$ cat src/rtl/systolic_feeder.sv
// systolic_feeder: skews FP8 A/B beats into staggered lanes for an NxN systolic array edge,
// marking the first beat of each tile and pulsing tile_done once the last beat leaves lane N-1.
module systolic_feeder #(
  parameter int N = 4,
  parameter int CNT_W = 16
) (
  input  logic             clk,
  input  logic             rst_n,
  input  logic             in_valid,
  output logic             in_ready,
  input  logic [N*8-1:0]   in_a,
  input  logic [N*8-1:0]   in_b,
  input  logic             in_last,
  output logic [N*8-1:0]   a_out,
  output logic [N*8-1:0]   b_out,
  output logic [N-1:0]     first_out,
  output logic             busy,
  output logic             tile_done,
  output logic [CNT_W-1:0] beat_count
);
  localparam int FW = N > 1 ? $clog2(N) : 1;
  typedef enum logic [1:0] {IDLE, STREAM, FLUSH} state_t;
  state_t state, state_nx;
  logic [FW-1:0] fcnt;
  logic hs, first_in;
  assign in_ready = rst_n && state != FLUSH;
  assign hs = in_valid && in_ready;
  assign first_in = hs && state == IDLE;
  assign busy = state != IDLE;
  assign tile_done = rst_n && state == FLUSH && fcnt == '0;
  always_comb begin
    state_nx = hs ? (in_last ? FLUSH : STREAM) : tile_done ? IDLE : state;
  end
  always_ff @(posedge clk) begin
    if (!rst_n) begin
      state <= IDLE;
      fcnt <= '0;
      beat_count <= '0;
    end else begin
      state <= state_nx;
      fcnt <= state == FLUSH ? fcnt - 1'b1 : state_nx == FLUSH ? FW'(N - 1) : fcnt;
      beat_count <= tile_done ? '0 : !hs ? beat_count : first_in ? CNT_W'(1) :
                    &beat_count ? beat_count : beat_count + 1'b1;
    end
  end
  // Lane i is an input register followed by i delay stages; idle cycles shift in zeros.
  for (genvar i = 0; i < N; i++) begin : g_lane
    logic [7:0] a_sr [i+1];
    logic [7:0] b_sr [i+1];
    logic       f_sr [i+1];
    always_ff @(posedge clk) begin
      if (!rst_n) begin
        for (int j = 0; j <= i; j++) begin
          a_sr[j] <= '0;
          b_sr[j] <= '0;
          f_sr[j] <= 1'b0;
        end
      end else begin
        a_sr[0] <= hs ? in_a[8*i +: 8] : '0;
        b_sr[0] <= hs ? in_b[8*i +: 8] : '0;
        f_sr[0] <= first_in;
        for (int j = 1; j <= i; j++) begin
          a_sr[j] <= a_sr[j-1];
          b_sr[j] <= b_sr[j-1];
          f_sr[j] <= f_sr[j-1];
        end
      end
    end
    assign a_out[8*i +: 8] = a_sr[i];
    assign b_out[8*i +: 8] = b_sr[i];
    assign first_out[i] = f_sr[i];
  end
endmodule

$ cat config.mk
export PLATFORM = ihp-sg13g2
export DESIGN_NAME = systolic_feeder
export DESIGN_NICKNAME = d
export VERILOG_FILES = /design/src/rtl/systolic_feeder.sv
export SDC_FILE = /design/constraint.sdc
export NUM_CORES = 1
export LEC_CHECK = 0
export BUFFER_PORTS_ARGS = -buffer_cell sg13g2_buf_2
export CAP_MARGIN = 30
export CORE_MARGIN = 20
export CORE_UTILIZATION = 53
export DETAILED_ROUTE_END_ITERATION = 12
export PLACE_DENSITY = 0.92
export SETUP_SLACK_MARGIN = 0.05
export SYNTH_ARGS = -nofsm -noshare
export SYNTH_HDL_FRONTEND = slang
export SYNTH_SLANG_ARGS = --single-unit
$ cat constraint.sdc
create_clock -name clk -period 1.6 [get_ports clk]
set_input_delay 0.32 -clock clk [delete_from_list [all_inputs] [get_ports clk]]
set_output_delay 0.32 -clock clk [all_outputs]
set_load 0.005 [all_outputs]
==> results of run 1 <==
## metrics by stage
step | util [%] | instance area, um2
finish | 73.5 | 16500
global route | 73.5 | 16500
CTS | 73.5 | 16500
detailed placement | 66.7 | 15000
global placement | 66.7 | 15000
floorplan | - | 13700
## what timing repair did
item,in CTS,in global routing
hold endpoints to repair,0,0
hold buffers,0,0
setup buffers,1,0
setup endpoints to repair,1,0
resized for setup,0,0
## power by group
group	total [W]	switching (W)	internal [W]
Combinational	0.000315	0.000177	0.000138
Sequential	0.00652	0.0000263	0.00649
Clock	0.00435	0.00138	0.00297
Total	0.0112	0.00158	0.00960
## final cells by class
class	count	area share (%)
inverters	14	0.461
repair buffers	190	10.2
flip-flops and latches	187	55.4
tie cells	187	8.20
clock buffers	49	9.09
multi-input cells	282	16.5
clock inverters	5	0.165
## cell families after synthesis
| logic type | after synthesis | share of synthesized area (%) |
|---|---|---|
| and+or+nand+nor | 247 | 18.7 |
| DFF | 187 | 73.9 |
| other | 1 | 0.0585 |
| muxes | 4 | 0.585 |
| AOI/OAI and AO/OA | 31 | 2.80 |
| buffers and inverters | 71 | 3.98 |
## cell usage after synthesis (all sizes together)
master	number	area share (%)
buf	57	3.4
nand3	10	0.73
nor4	12	1.2
nand2b	1	0.073
or3	3	0.31
nor2b	1	0.073
nor3	5	0.37
nor2	9	0.56
or2	2	0.15
mux2	4	0.59
tiehi	1	0.059
and3	2	0.20
and2	174	13
o21ai	10	0.73
and4	2	0.23
dfrbpq	187	74
or4	3	0.35
nand3b	2	0.20
inv	14	0.61
nand2	14	0.85
nand4	7	0.61
a221oi	11	1.3
a21oi	10	0.78
## registers in the layout, summed over array words and instances (netlist names)
register	flops
g_lane.f_sr	7
g_lane.a_sr	80
g_lane.b_sr	80
beat_count	16
fcnt	2
state	2
## metal layers
layer	global-route usage [%]	wire, um	up-vias
Metal4	0	205	0
Metal1	-	-	2452
Metal5	0	0	-
Metal3	9.95	7520	42
Metal2	20.7	12100	1667
## worst paths after layout
| check | from | end | slack [ns] | depth (start not counted) |
|---|---|---|---|---|
| setup / recovery | state[1]$_SDFF_PN0_ | tile_done | 0.14 | 4 |
| hold / removal | in_b[17] | g_lane[2].b_sr[0][1]$_SDFF_PN0_ | 0.1 | 2 |
| setup reg to reg | beat_count[11]$_SDFFE_PP0P_ | beat_count[5]$_SDFFE_PP0P_ | 0.25 | 4 |
| hold reg to reg | g_lane[3].a_sr[1][7]$_SDFF_PN0_ | g_lane[3].a_sr[2][7]$_SDFF_PN0_ | 0.25 | 1 |
## cells in the final DEF (no fill, tap or decap)
| master | synthesis | routed |
|---|---|---|
| a221oi_1 | 11 | 11 |
| buf_16 | 0 | 16 |
| nor4_2 | 2 | 2 |
| and2_1 | 174 | 174 |
| dfrbpq_1 | 187 | 187 |
| and3_2 | 1 | 1 |
| o21ai_1 | 10 | 10 |
| buf_8 | 0 | 34 |
| nor2_2 | 1 | 1 |
| inv_1 | 14 | 19 |
| and4_1 | 2 | 2 |
| nand3_1 | 10 | 10 |
| mux2_1 | 4 | 4 |
| nand2b_1 | 1 | 1 |
| nor3_1 | 5 | 5 |
| nand2_1 | 13 | 13 |
| a21oi_1 | 9 | 9 |
| or3_1 | 3 | 3 |
| or4_1 | 3 | 3 |
| tiehi | 1 | 187 |
| nand4_1 | 7 | 7 |
| nor4_1 | 10 | 10 |
| buf_1 | 55 | 31 |
| nor2b_1 | 1 | 1 |
| nand3b_1 | 2 | 2 |
| buf_2 | 2 | 158 |
| nand2_2 | 1 | 1 |
| a21oi_2 | 1 | 1 |
| or2_1 | 2 | 2 |
| and3_1 | 1 | 1 |
| nor2_1 | 8 | 8 |
==> summary.txt, run 1 <==
Outcome
  – Status: finished, violations left
  – Failing checks: fanout limit

Timing
  – Rel. slew slack: about 86%
  – RSZ-0062 raised after global routing: false
  – Highest clock rate: a little under 700 MHz
  – Share of the clock period used by the worst path: approximately nine tenths
  – Post-route setup slack: between 0.1 and 0.15 ns
  – Max-fanout violation count: 1
  – Final Skew: roughly 0.0066 ns
  – Actual slew at the worst max-slew pin: ~0.36 ns
  – Setup TNS: 0 ns
  – Slew Viols, Final: 0
  – Fin Hold WS: 0.0986 ns
  – Fin crit period: 1.46 ns
  – Number of hold violations in the final report: 0
  – Final setup fails: 0

Clocking
  – CTS tree: built
  – Worst-path clk slew: roughly 0.030 ns
  – Clock sinks: ~190
  – TritonCTS buffer count: between 40 and 50
  – H-tree Lvls: 5
  – Clock Tree Root: buf_8
  – Clk buf depth: 3
  – Clk Latency, worst-skew pair: between 0.3 and 0.4 ns

Detailed routing
  – Avg WL per Cell: about 22 um
  – DRC: 0
  – Vias per inst: 4.55
  – DRT Pass-1 Iters: 4
  – Post-Route WL: between 15 and 20 mm
  – First DRT Iteration DRCs: 166
  – Via count: approximately 4.2k
  – Post-DRT Antenna Nets: 0

Final layout
  – Antenna diodes: 0
  – Filler instances: a little over 900
  – Seq. cell area: a little over 0.009 mm2
  – Share of cells above drive strength 1: about a quarter
  – Multi-input logic area: ~0.0027 mm2
  – Finished Layout Cells: approximately 910
  – Area growth syn-to-layout: 33.4%
  – Nets: approximately 980

Global routing
  – Vias in the first global route: ~4.3k
  – Initial antenna violation count: 0
  – Grt ovf: 0
  – Largest net degree at the start of global routing: 17
  – GRT Overall Usage: 7.35%
  – Global-route wire length before repair: about 30 mm

Yosys
  – Mapped Area: 0.0124 mm2
  – Mapped Cells: 541
  – Library cells used by synthesis: 29
  – Average cell area after synthesis: between 20 and 25 um2
  – #FFs+latches synth: between 150 and 200
  – Synthesis Warnings: 4
  – Sequential-to-total area share from yosys stat: 73.9%

Place
  – Placed insts: about 860
  – Port buffer count: approximately 150
  – Hpwl dp: about 15 mm
  – Worst slack, placed: between 0.2 and 0.3 ns
  – Final GP Congestion: 0.564

Die
  – Die X: 193 um
  – Core area: 0.0225 mm2
  – Die Span Y: 193 um
  – Initial Util: between 50% and 60%
  – Total number of tap cells: 0
  – I/O pin cnt: 155
  – Die area: ~0.037 mm2
  – Row count: 39

Critical path
  – Slowest-stage cell, CP: dfrbpq_1
  – Crit path max-delay family: simple AND/OR/NAND/NOR gates
  – Buf/Inv on CP: 1
  – Critical path type: reg2out
  – CP Cell Sequence: nand2b_1 -> or3_1 -> nor2_1 -> buf_2
  – Slowest stage delay, CP: approximately 0.23 ns
  – CP Max Fanout: 6
  – CP arrival: roughly 1.1 ns
  – Required @ worst endpoint: 1.28 ns
  – Crit start category: flip-flop
  – CP endpoint kind: primary output

Run
  – Max Cap Violations: 0

Power and ir drop
  – Pwr Density: 676 mW/mm2
  – Max VDD drop: between 0.015 and 0.02 V
  – Pwr Total: about 0.011 W
  – LEAKAGE: around 500 nW

Min path
  – Hold Path Class: in2reg
Power figures use the tool's default switching activity.
==> inputs of run 2 (changes only) <==
==> constraint.sdc (replaced) <==
create_clock -name clk -period 1.4 [get_ports clk]
set_input_delay 0.28 -clock clk [delete_from_list [all_inputs] [get_ports clk]]
set_output_delay 0.28 -clock clk [all_outputs]
set_load 0.005 [all_outputs]
==> summary.txt, run 2 (synthesized netlist as in run 1, its figures left out) <==
Outcome
  – Status: finished, violations left
  – Failing checks: fanout limit

Critical path
  – CP Cell Sequence: nand2b_2 -> or3_1 -> nor2_2 -> buf_2
  – Critical path type: reg2out
  – CP Max Fanout: 6
  – Slowest-stage cell, CP: dfrbpq_2
  – Slowest stage delay, CP: 0.21 ns
  – Required @ worst endpoint: about 1.1 ns
  – Crit path max-delay family: simple AND/OR/NAND/NOR gates
  – CP endpoint kind: primary output
  – Register-to-Register Path Depth: 5
  – Reg-to-Reg End: beat_count[11]$_SDFFE_PP0P_
  – CP arrival: slightly above 1 ns
  – Buf/Inv on CP: 1
  – Worst r2r src: beat_count[0]$_SDFFE_PP0P_
  – Crit start category: flip-flop
  – Worst R2R Setup Slack: about 0.15 ns

Die
  – Total number of tap cells: 0
  – Die area: between 0.03 and 0.04 mm2
  – Die Span Y: just under 200 um
  – Row count: 39
  – Initial Util: a little under three fifths
  – Die X: 193 um
  – Core area: 0.0225 mm2
  – I/O pin cnt: 155

Timing
  – Highest clock rate: roughly 780 MHz
  – Final Skew: roughly 0.0083 ns
  – RSZ-0062 raised after global routing: true
  – Number of hold violations in the final report: 0
  – Fin Hold WS: 0.0528 ns
  – Actual slew at the worst max-slew pin: around 0.33 ns
  – Slew Viols, Final: 0
  – Final setup fails: 0
  – Rel. slew slack: between 80% and 90%
  – Max-fanout violation count: 1
  – Share of the clock period used by the worst path: 92.0%
  – Setup TNS: 0 ns
  – Fin crit period: around 1.3 ns

Global routing
  – Global-route wire length before repair: between 30 and 40 mm
  – Initial antenna violation count: 0
  – Global routing's busiest layer: Metal2
  – Metal4 GRT Util: 0%
  – Largest net degree at the start of global routing: 17
  – GRT Overall Usage: between 7 and 8%
  – GRT Metal2 Usage: between 20% and 30%
  – Grt ovf: 0
  – Vias in the first global route: 4338
  – Metal3 Use GR: between 9 and 10%

Final layout
  – Filler instances: roughly 940
  – Area growth syn-to-layout: 34.1%
  – Share of cells above drive strength 1: about a quarter
  – Most frequent cells in the layout: 187 x tiehi, 185 x dfrbpq_1, 174 x and2_1
  – Seq. cell area: 0.00916 mm2
  – Antenna diodes: 0
  – Commonest non-fill, non-tap cell in the layout: tiehi
  – Biggest regs: g_lane.a_sr (80), g_lane.b_sr (80), beat_count (16)
  – Nets: 984
  – Utilization after layout: 73.9%
  – Multi-input logic area: 0.00274 mm2

Clocking
  – TritonCTS buffer count: 49
  – Clk buf depth: 3
  – Clock sinks: around 190
  – Clock Tree Root: buf_8
  – H-tree Lvls: 5
  – Hold_buf cts: 0
  – CTS tree: built
  – Clk Latency, worst-skew pair: approximately 0.37 ns
  – Worst-path clk slew: approximately 0.03 ns

Min path
  – Min-Delay Path Depth: 2
  – WHS Endpoint: g_lane[2].b_sr[0][2]$_SDFF_PN0_
  – Hold Path Class: in2reg
  – Min-delay src: in_b[18]

Power and ir drop
  – Max VDD drop: around 0.013 V
  – LEAKAGE: 487 nW
  – Pwr Density: roughly 770 mW/mm2

Run
  – Max Cap Violations: 0

Place
  – Hpwl dp: ~15 mm
  – Final GP Congestion: around 0.56
  – Port buffer count: around 150

Detailed routing
  – DRC: 0
  – Post-DRT Antenna Nets: 0
  – First DRT Iteration DRCs: between 150 and 200
  – Post-Route WL: roughly 21 mm
  – DRT Pass-1 Iters: 4
  – Avg WL per Cell: ~23 um
  – Via count: 4298
  – Vias per inst: between 4 and 5
[run 2: cell count changes in the layout (fill, tap and decap cells not counted)]
cell	before	now
buf_1	31	33
buf_8	34	36
dfrbpq_1	187	185
dfrbpq_2	0	2
buf_2	158	159
inv_1	19	18
inv_2	0	1
nand2b_1	1	0
nand2b_2	0	1
nor2_1	8	7
nor2_2	1	2
[run 2: worst max path at each step]
stage	cells after the start	startpoint	slack (ns)	endpoint
2_1_floorplan	4	beat_count[11]$_SDFFE_PP0P_	0.28	beat_count[3]$_SDFFE_PP0P_
3_3_place_gp	4	beat_count[11]$_SDFFE_PP0P_	0.13	beat_count[3]$_SDFFE_PP0P_
3_5_place_dp	4	beat_count[11]$_SDFFE_PP0P_	0.04	beat_count[4]$_SDFFE_PP0P_
4_1_cts	4	state[0]$_SDFF_PN0_	0.04	tile_done
5_1_grt	4	state[0]$_SDFF_PN0_	0.03	tile_done
6_report	4	state[0]$_SDFF_PN0_	0.11	tile_done
[run 2: layout make-up]
class	instances	area share [%]
Sequential cell	187	55.1
Clock buffer	49	9.05
Timing Repair Buffer	195	10.5
Multi-Input combinational cell	282	16.5
Clock inverter	5	0.164
Inverter	14	0.469
Tie cell	187	8.16
[run 2: timing repair]
| item | 4_1_cts | 5_1_grt |
|---|---|---|
| gates resized for setup | 0 | 5 |
| setup buffers | 2 | 4 |
| setup endpoints to repair | 3 | 15 |
| pin swaps | 2 | 3 |
[run 2: metal layers]
| metal | vias to the layer above | share of wire, % | wire (um) |
|---|---|---|---|
| Metal4 | 0 | 2.2 | 467 |
| Metal2 | 1766 | 62 | 13000 |
| Metal3 | 83 | 36 | 7540 |
| Metal1 | 2449 | - | - |
| Metal5 | - | 0 | 0 |
[run 2: worst register-to-register path, stage by stage, from the launching register on]
cell and delay [ns]:
dfrbpq_1 0.23, nand4_1 0.15, buf_2 0.12, nor4_2 0.24, nand4_1 0.21, mux2_1 0.17
[run 2: stage by stage]
step	area [um2]	instances	setup slack (ns)	power [W]
final	16600	919	0.112	0.0128
after global routing	16600	919	0.0333	0.0131
after CTS	16600	915	0.0392	0.0129
after detailed placement	15000	859	0.0390	0.00786
after global placement	15000	857	0.126	0.00785
after floorplan	13700	727	0.277	0.00770
[run 2: where the power goes]
group / switching, W / internal (W) / total (W)
registers: 0.0000321 / 0.00742 / 0.00745
logic: 0.000210 / 0.000162 / 0.000372
clock network: 0.00156 / 0.00340 / 0.00496
